**config.mk**
```make
export PLATFORM = asap7
export DESIGN_NAME = fir3_output_serializer
export DESIGN_NICKNAME = d
export VERILOG_FILES = /design/src/rtl/fir3_output_serializer.sv
export SDC_FILE = /design/constraint.sdc
export NUM_CORES = 1
export LEC_CHECK = 0
export BUFFER_PORTS_ARGS = -buffer_cell BUFx3_ASAP7_75t_R
export CORE_ASPECT_RATIO = 0.9
export CORE_UTILIZATION = 55
export CORNER = TC
export DETAILED_ROUTE_END_ITERATION = 12
export PLACE_DENSITY = 0.74
export SLEW_MARGIN = 20
export SYNTH_ARGS = -nofsm -noshare
export SYNTH_HDL_FRONTEND = slang
export SYNTH_SLANG_ARGS = --single-unit
```
**constraint.sdc**
```tcl
# times in ps, capacitances in fF
create_clock -name clk -period 400 [get_ports clk]
set_input_delay 20 -clock clk [delete_from_list [all_inputs] [get_ports clk]]
set_output_delay 20 -clock clk [all_outputs]
set_load 2 [all_outputs]
```
**src/rtl/fir3_output_serializer.sv**
```systemverilog
// Back end of the 3-parallel FIR: rounds/saturates each 3-sample block on entry,
// buffers blocks in a small FIFO and serialises the samples onto a valid/ready stream.
module fir3_output_serializer #(
    parameter int IN_W  = 64,
    parameter int OUT_W = 32,
    parameter int SHIFT = 31,
    parameter int DEPTH = 4
) (
    input  logic                       clk,
    input  logic                       rst,
    input  logic                       blk_valid,
    input  logic [IN_W-1:0]            y0,
    input  logic [IN_W-1:0]            y1,
    input  logic [IN_W-1:0]            y2,
    output logic                       blk_ready,
    output logic                       s_valid,
    input  logic                       s_ready,
    output logic [OUT_W-1:0]           s_data,
    output logic                       s_sat,
    output logic [$clog2(DEPTH+1)-1:0] level,
    output logic                       overflow
);
    localparam int LVL_W = $clog2(DEPTH + 1);
    localparam int PTR_W = $clog2(DEPTH);
    localparam int ENT_W = OUT_W + 1;

    // Saturation bounds sign-extended to the widened rounding width.
    localparam logic signed [IN_W:0] MAX_EXT = {{(IN_W + 2 - OUT_W){1'b0}}, {(OUT_W - 1){1'b1}}};
    localparam logic signed [IN_W:0] MIN_EXT = {{(IN_W + 2 - OUT_W){1'b1}}, {(OUT_W - 1){1'b0}}};
    localparam logic [OUT_W-1:0]     MAX_OUT = {1'b0, {(OUT_W - 1){1'b1}}};
    localparam logic [OUT_W-1:0]     MIN_OUT = {1'b1, {(OUT_W - 1){1'b0}}};

    logic [IN_W-1:0]    y_in [3];
    logic [ENT_W-1:0]   conv [3];
    logic [3*ENT_W-1:0] mem [DEPTH];

    logic [PTR_W-1:0] wr_ptr_reg;
    logic [PTR_W-1:0] rd_ptr_reg;
    logic [LVL_W-1:0] level_reg;
    logic [1:0]       phase_reg;
    logic             overflow_reg;

    logic             wr_en;
    logic             xfer;
    logic             pop;
    logic [3*ENT_W-1:0] head;
    logic [ENT_W-1:0]   head_sample;

    assign y_in[0] = y0;
    assign y_in[1] = y1;
    assign y_in[2] = y2;

    // Each entry is {sat, value}; conversion happens once, at write time.
    generate
        for (genvar gi = 0; gi < 3; gi++) begin : g_conv
            logic signed [IN_W:0] y_ext;
            logic signed [IN_W:0] r;
            assign y_ext = $signed({y_in[gi][IN_W-1], y_in[gi]});
            if (SHIFT == 0) begin : g_nornd
                assign r = y_ext;
            end else begin : g_rnd
                localparam int RSH = (SHIFT > 0) ? SHIFT - 1 : 0;
                localparam logic signed [IN_W:0] RND = (IN_W + 1)'(1) <<< RSH;
                assign r = (y_ext + RND) >>> SHIFT;
            end
            assign conv[gi] = (r > MAX_EXT) ? {1'b1, MAX_OUT} :
                              (r < MIN_EXT) ? {1'b1, MIN_OUT} :
                                              {1'b0, r[OUT_W-1:0]};
        end
    endgenerate

    assign blk_ready = (level_reg < LVL_W'(DEPTH));
    assign s_valid   = (level_reg != '0);
    assign wr_en     = blk_valid && blk_ready;
    assign xfer      = s_valid && s_ready;
    assign pop       = xfer && (phase_reg == 2'd2);

    // Storage is not reset; s_valid gates every read of it.
    always_ff @(posedge clk) begin
        if (wr_en) begin
            mem[wr_ptr_reg] <= {conv[2], conv[1], conv[0]};
        end
    end

    assign head = mem[rd_ptr_reg];

    always_comb begin
        head_sample = head[ENT_W-1:0];
        case (phase_reg)
            2'd1:    head_sample = head[2*ENT_W-1:ENT_W];
            2'd2:    head_sample = head[3*ENT_W-1:2*ENT_W];
            default: head_sample = head[ENT_W-1:0];
        endcase
    end

    assign s_data   = s_valid ? head_sample[OUT_W-1:0] : '0;
    assign s_sat    = s_valid ? head_sample[OUT_W] : 1'b0;
    assign level    = level_reg;
    assign overflow = overflow_reg;

    always_ff @(posedge clk) begin
        if (rst) begin
            wr_ptr_reg   <= '0;
            rd_ptr_reg   <= '0;
            level_reg    <= '0;
            phase_reg    <= 2'd0;
            overflow_reg <= 1'b0;
        end else begin
            if (wr_en) begin
                wr_ptr_reg <= wr_ptr_reg + PTR_W'(1);
            end
            if (blk_valid && !blk_ready) begin
                overflow_reg <= 1'b1;
            end
            if (xfer) begin
                phase_reg <= (phase_reg == 2'd2) ? 2'd0 : phase_reg + 2'd1;
            end
            if (pop) begin
                rd_ptr_reg <= rd_ptr_reg + PTR_W'(1);
            end
            // A same-cycle write and pop leave the occupancy unchanged.
            case ({wr_en, pop})
                2'b10:   level_reg <= level_reg + LVL_W'(1);
                2'b01:   level_reg <= level_reg - LVL_W'(1);
                default: level_reg <= level_reg;
            endcase
        end
    end
endmodule

```
==> out/results.ini, run 1 <==
[setup_path]
critPathTopFamily = compound AO/OA/AOI/OAI gates
cp-start-kind = register
cp-end-kind = primary output
r2r-end = mem[3][10]
cpMostUsedCell = OA211x2
crit_type = register to primary output
r2r_cells = 6
arrival_ps = 424
cp_num_buf_inv = 3
crit_chain = BUFx12f -> BUFx6f -> OA211x2 -> OR3x1 -> OA211x2 -> OA21x2 -> BUFx3
r2r_slack_ps = 46
slowest_delay_ps = 77
required_ps = 380
worstPathMaxFanout = 25
cp_slowest_cell = DFFHQNx3
rr_startpoint = level[2]

[clock_network]
cts_tree = done
cts_made_buffers = 22
htreeDepth = 1
clock-sinks = 408
clockBufferDepth = 3
clk_latency_ps = 94
cts_root_buffer = BUFx8
clkTransAtPathRegs_ps = 19

[synth]
seq_area_frac_synth = 0.371
synth-seq-cells = 408
yosys_warnings = 1
syn_inst = 2391
syn_area_um2 = 321
synth_top_area_frac = 0.371
syn_area_per_cell_um2 = 0.134
async_flop_share = 0
synth_flop_cell = DFFHQNx1
synth_cell_types = 38
synth_nets = 2587
yosysTopAreaCell = DFFHQNx1
synth_area_leaders = DFFHQNx1 37%, OA211x2 11%, NAND2x1 6.7%, AOI22x1 5.9%, OAI22x1 4.6%

[grt]
grt_pass1_wl_mm = 11.9
gr-total-overflow = 0
grt_max_degree = 81
grt_pass1_vias = 21700
grtUsageTotal = 0.135

[sta]
rsz0062_at_grt = true
fin_crit_ps = 444
fin_skew_ps = 9.33
finalHoldViolations = 0
period_share = 1.11
max_slew_margin = 0.445
tightest_slew_ps = 178
fin_ws_ps = -43.9
drv_slew = 0
tns_ps = -1163
fmax_mhz = 2250
setup_viol = 33

[route]
num_vias = 24300
viasPerCell = 8.49
wirelength_mm = 8.06
final_antenna_net_count = 0
drc = 0
drtPass1Iterations = 4
post_drt_wl_per_cell_um = 2.81
drt_iter0_drc = 699

[power]
clkPwrFrac = 0.197
internal_power_uw = 3250
switchingPower_uw = 1380
powerDensity_mw_per_mm2 = 12800
p_sw_frac = 0.298
p_leak_uw = 0.331
comb_power_share = 0.287
vdd_drop_max_mv = 4.44
p_seq_frac = 0.516

[final_layout]
multi_input_area_um2 = 176
layout_common_cells = 405 x DFFHQNx1, 299 x OA211x2, 245 x NAND2x1
layout.nets = 2835
n_antenna_cell = 0
fin_util = 0.629
largest_reg_flops = 396
drive_above_1_share = 0.405
final_common_cell = DFFHQNx1
fin_cells = 2866
nFillCells = 2768
finalInstanceArea_um2 = 362
syn_to_final_growth_pct = 13.0
regArea_um2 = 119

[hold_path]
min_path_cells = 5
whs_endpoint = mem[2][9]
worst_hold_startpoint = y0[40]
hold_class = input port to register

[floorplan]
dieArea_um2 = 684
io_pins = 235
core_um2 = 576
start_util = 0.557
die_h_um = 24.9
die_width_um = 27.5
rows = 84

[flow_run]
drv_cap = 0

[run_status]
violations = negative setup slack
status = finished, violations left

[placement]
gp_congestion = 0.578
dp_cells = 2624
dp_slack_ps = 34.6
place_area_um2 = 333
port_buffers = 144
hpwlAfterDp_mm = 5.22

==> layout make-up <==
| class | instances | share of cell area |
|---|---|---|
| Tap cell | 211 | 0.0170 |
| Multi-Input combinational cell | 1554 | 0.485 |
| Timing Repair Buffer | 425 | 0.115 |
| Clock inverter | 7 | 0.00229 |
| Inverter | 228 | 0.0277 |
| Clock buffer | 33 | 0.0243 |
| Sequential cell | 408 | 0.329 |
==> power by group through the flow <==
stage / clock network (uW) / logic (uW) / registers [uW]
after global placement: 0 / 1240 / 2420
after floorplan: 0 / 1060 / 2400
after CTS: 913 / 1310 / 2390
final: 913 / 1330 / 2390
after global routing: 946 / 1390 / 2410
after detailed placement: 0 / 1260 / 2440
==> worst max path at each step <==
| stage | start | end | slack (ps) | cells past startpoint |
|---|---|---|---|---|
| 2_1_floorplan | level[2] | mem[3][41] | 89 | 8 |
| 3_3_place_gp | register | s_data[1] | 37 | 6 |
| 3_5_place_dp | register | s_data[1] | 35 | 6 |
| 4_1_cts | register | s_data[24] | -35 | 9 |
| 5_1_grt | register | s_data[20] | -52 | 8 |
| 6_report | register | s_data[20] | -44 | 7 |
==> logic make-up (layout without fill, tap and decap cells) <==
kind of cell,after synthesis,count (layout),synth area share
AOI/OAI and AO/OA,851,851,0.321
xor gates and xnor gates,90,90,0.0451
buffers and inverters,429,693,0.0810
DFF,408,408,0.371
and+or+nand+nor,613,613,0.182
==> repair_timing <==
item                                    CTS  global route
pin swaps                                16            18
resized for setup                        26            25
gates cloned                              0             9
hold endpoints to repair                389            10
hold buffers                            180             5
setup buffers                             4             4
endpoints found under the setup margin   33            33
==> worst reg2reg max path, stage delays in order (launching register included) <==
cell and delay, ps:
DFFHQNx1 84, NAND2x1 54, NOR2x1 25, AND2x2 53, AND3x1 42, BUFx3 41
AOI22x1 33
==> synth_stat cells, drive strengths merged (6+ instances only) <==
library cell / instances
AND2: 67
AND3: 66
AND4: 57
AND5: 25
AO21: 115
AO221: 30
AOI21: 71
AOI22: 129
BUF: 201
DFFHQN: 408
INV: 228
NAND2: 250
NAND3: 6
NOR2: 60
OA21: 89
OA211: 299
OAI21: 10
OAI22: 101
OR2: 7
OR3: 73
XNOR2: 79
XOR2: 11
==> through the flow <==
step	hold WS [ps]	total power, uW
3_5_place_dp	36.2	3700
4_1_cts	0.387	4610
6_report	3.02	4630
3_3_place_gp	36.6	3670
2_1_floorplan	14.7	3460
5_1_grt	0.109	4750
==> layer usage <==
layer  track usage  routed length [um]  vias up
M1               -                   -     9037
M2           0.331                2900    13200
M3           0.278                3950     1896
M4          0.0228                1020      159
M5          0.0186                 170        7
M6               0                   3        2
M7         0.00165                  11        -
Power figures use the tool's default switching activity.
==> inputs of run 2 (changes only) <==
CORE_ASPECT_RATIO = not set   (was 0.9)
clock period = 493 ps   (was 400 ps; I/O delays follow)
==> out/results.ini, run 2 (synthesis results as in run 1) <==
[run_status]
status = finished, violations left
violations = negative setup slack

[placement]
gp_congestion = 0.585
port_buffers = 144
dp_slack_ps = 81.7
hpwlAfterDp_mm = 5.04

[final_layout]
nFillCells = 2750
syn_to_final_growth_pct = 8.95
layout_common_cells = 405 x DFFHQNx1, 299 x OA211x2, 246 x NAND2x1
n_antenna_cell = 0
drive_above_1_share = 0.385
layout.nets = 2754
largest_reg_flops = 396
final_common_cell = DFFHQNx1

[route]
post_drt_wl_per_cell_um = 2.78
m3_length_mm = 3.84
wirelength_mm = 7.65
routedLengthm2_mm = 2.73
final_antenna_net_count = 0
drc = 0
drt_iter0_drc = 749
drtPass1Iterations = 6
num_vias = 23800
routed-wl-m4_um = 930
viasPerCell = 8.66

[hold_path]
worst_hold_startpoint = y1[51]
whs_endpoint = mem[2][53]
hold_class = input port to register
min_path_cells = 5

[sta]
tightest_slew_ps = 246
setup_viol = 16
period_share = 1.04
drv_slew = 0
max_slew_margin = 0.232
fin_ws_ps = -20.1
rsz0062_at_grt = false
finalHoldViolations = 0
fin_skew_ps = 11.7
fmax_mhz = 1950
fin_crit_ps = 513

[setup_path]
r2r-end = mem[3][58]
crit_chain = BUFx8 -> OA211x2 -> AO21x1 -> OA211x2 -> OA21x2 -> BUFx3
cp-end-kind = primary output
worstPathMaxFanout = 103
cp_slowest_cell = DFFHQNx3
r2r_slack_ps = 103
slowest_delay_ps = 85
crit_type = register to primary output
required_ps = 468
r2r_cells = 5
cpMostUsedCell = OA211x2
arrival_ps = 488
critPathTopFamily = compound AO/OA/AOI/OAI gates
rr_startpoint = level[2]
cp_num_buf_inv = 2
cp-start-kind = register

[grt]
grt_max_degree = 104
grtUsageTotal = 0.132
grt_pass1_wl_mm = 11.5
grt_pass1_vias = 21200
gr-total-overflow = 0

[floorplan]
core_um2 = 579
start_util = 0.554
die_h_um = 26.1
die_width_um = 26.1
io_pins = 235
rows = 89
dieArea_um2 = 684

[clock_network]
clkTransAtPathRegs_ps = 20
clk_latency_ps = 97
clockBufferDepth = 3
htreeDepth = 1
cts_root_buffer = BUFx8
cts_tree = done
clock-sinks = 408
cts_made_buffers = 22

[power]
vdd_drop_max_mv = 3.48
p_leak_uw = 0.302
total_power_uw = 3760
powerDensity_mw_per_mm2 = 10800

[flow_run]
drv_cap = 0

-- run 2: layout make-up --
class	count	area [um^2]	area share
well taps	178	5.19	0.0149
clock inverters	3	0.292	0.000835
repair buffers	344	29.2	0.0836
multi-input cells	1554	176	0.503
clock buffers	37	9.93	0.0284
inverters	228	10.0	0.0286
flip-flops and latches	408	119	0.341
-- run 2: what timing repair did --
action                                 CTS  global route
setup buffers                            0             0
setup endpoints to repair                0            17
resized for setup                        0             2
endpoints found under the hold margin  384             5
hold buffers                           142             3
-- run 2: worst max path at each step --
stage,startpoint,to,slack [ps],cells after the start
3_5_place_dp,y1[31],mem[1][37],82,7
3_3_place_gp,y1[31],mem[1][36],85,7
4_1_cts,register,s_data[24],12,6
6_report,register,s_data[8],-20,6
5_1_grt,register,s_data[7],0.9,6
2_1_floorplan,level[2],mem[3][41],182,8
-- run 2: layer usage --
metal  track usage  vias to the layer above  share of wire
M2           0.312                    13200           0.36
M6               0                        0              0
M5          0.0195                        0          0.021
M7               0                        -              0
M1               -                     8876              -
M3           0.279                     1612           0.50
M4          0.0274                      147           0.12
-- run 2: where the power goes --
part | internal [uW] | switching [uW] | leakage [uW]
sequential | 1650 | 285 | 0.0928
combinational | 580 | 468 | 0.193
clock | 425 | 348 | 0.0157
total | 2660 | 1100 | 0.302
-- run 2: through the flow --
step	utilization	hold WS [ps]	TNS [ps]	instance area (um^2)	std cells
floorplan	-	19.4	0	321	2391
global placement	0.568	40.8	0	329	2567
detailed placement	0.568	41.4	0	329	2567
CTS	0.603	0.402	0	349	2749
global route	0.604	-0.165	0	349	2752
finish	0.604	0.683	-232	349	2752
-- run 2: worst register-to-register path: stages, from the launching register on --
cell and delay (ps):
DFFHQNx1 87, NAND2x1 56, OR3x1 115, BUFx3 66
NAND2x1 14, OA211x2 38
==> inputs of run 3 (changes only) <==
HOLD_SLACK_MARGIN = 3.0   (was not set)
==> out/results.ini, run 3 (synthesis results as in run 1) <==
[route]
wirelength_mm = 7.69
num_vias = 24000
drt_iter0_drc = 746
drc = 0
drtPass1Iterations = 4
final_antenna_net_count = 0
post_drt_wl_per_cell_um = 2.77
viasPerCell = 8.64

[final_layout]
syn_to_final_growth_pct = 9.43
nFillCells = 2758
layout.nets = 2775
drive_above_1_share = 0.390
n_antenna_cell = 0
largest_reg_flops = 396
final_common_cell = DFFHQNx1
layout_common_cells = 405 x DFFHQNx1, 299 x OA211x2, 246 x NAND2x1

[power]
vdd_drop_max_mv = 3.48
p_leak_uw = 0.303
total_power_uw = 3760
powerDensity_mw_per_mm2 = 10700

[hold_path]
hold_class = input port to register
whs_endpoint = mem[1][91]
min_path_cells = 4
worst_hold_startpoint = y2[56]

[sta]
fin_crit_ps = 502
period_share = 1.02
fmax_mhz = 1990
fin_skew_ps = 11.7
setup_viol = 13
finalHoldViolations = 0
whs_ps = 5.01
rsz0062_at_grt = false
fin_ws_ps = -8.91
tightest_slew_ps = 250
max_slew_margin = 0.220
drv_slew = 0

[floorplan]
core_um2 = 579
start_util = 0.554
io_pins = 235
rows = 89
die_width_um = 26.1
die_h_um = 26.1
dieArea_um2 = 684

[setup_path]
path_depth = 6
cp_slowest_cell = DFFHQNx3
crit_chain = BUFx8 -> OA211x2 -> OR3x1 -> OA211x2 -> OA21x2 -> BUFx3
arrival_ps = 477
critPathTopFamily = compound AO/OA/AOI/OAI gates
crit_type = register to primary output
worstPathMaxFanout = 95
rr_startpoint = level[2]
cp_num_buf_inv = 2
r2r_cells = 5
r2r_slack_ps = 103
cp-start-kind = register
r2r-end = mem[3][58]
slowest_delay_ps = 84
cpMostUsedCell = OA211x2
required_ps = 468
cp-end-kind = primary output

[grt]
gr-total-overflow = 0
grt_pass1_vias = 21400
grtUsageTotal = 0.133
grt_max_degree = 104
grt_pass1_wl_mm = 11.6

[placement]
gp_congestion = 0.585
dp_slack_ps = 81.7
port_buffers = 144
hpwlAfterDp_mm = 5.04

[clock_network]
htreeDepth = 1
cts_made_buffers = 22
clkTransAtPathRegs_ps = 19
clockBufferDepth = 3
cts_root_buffer = BUFx8
cts_tree = done
clk_latency_ps = 98
postCtsSetupBuffers = 0
clock-sinks = 408

[run_status]
status = finished, violations left
violations = negative setup slack

[flow_run]
drv_cap = 0

run 3: power by group:
part           switching [uW]  internal [uW]
sequential                285           1650
clock                     348            425
combinational             468            582
total                    1100           2660
run 3: area by class of cell:
| class | instances | area, um^2 | share of cell area |
|---|---|---|---|
| multi-input cells | 1554 | 176 | 0.501 |
| flip-flops and latches | 408 | 119 | 0.339 |
| repair buffers | 365 | 30.7 | 0.0876 |
| inverters | 228 | 10.0 | 0.0285 |
| clock buffers | 37 | 9.93 | 0.0283 |
| well taps | 178 | 5.19 | 0.0148 |
| clock inverters | 3 | 0.292 | 0.000831 |
run 3: how the worst max path moves through the flow:
stage | startpoint | to | slack [ps]
floorplan | level[2] | mem[3][41] | 182
global placement | y1[31] | mem[1][36] | 85
detailed placement | y1[31] | mem[1][37] | 82
CTS | register | s_data[24] | 12
global route | register | s_data[7] | 0.9
finish | register | s_data[1] | -9
run 3: through the flow:
| stage | util | setup TNS (ps) | instances | cell area, um^2 |
|---|---|---|---|---|
| CTS | 0.606 | 0 | 2772 | 351 |
| finish | 0.606 | -44.3 | 2773 | 351 |
| floorplan | - | 0 | 2391 | 321 |
| global placement | 0.568 | 0 | 2567 | 329 |
| detailed placement | 0.568 | 0 | 2567 | 329 |
| global route | 0.606 | 0 | 2773 | 351 |
run 3: timing repair:
item	in CTS	in global routing
setup endpoints to repair	0	17
endpoints found under the hold margin	394	1
hold buffers	165	1
gates resized for setup	0	2
run 3: worst reg2reg max path, delay by kind of cell, from the launching register on:
family          cells  stage delay, ps
simple gates        3             186
flops               1              87
buf+inv             1              66
compound gates      1              38
run 3: layer usage:
metal | vias up | track usage | share of wire | wire (um)
M6 | 0 | 0 | 0 | 0
M5 | 0 | 0.0209 | 0.024 | 184
M2 | 13200 | 0.313 | 0.35 | 2730
M3 | 1670 | 0.281 | 0.50 | 3840
M1 | 8919 | - | - | -
M7 | - | 0 | 0 | 0
M4 | 166 | 0.0275 | 0.12 | 939
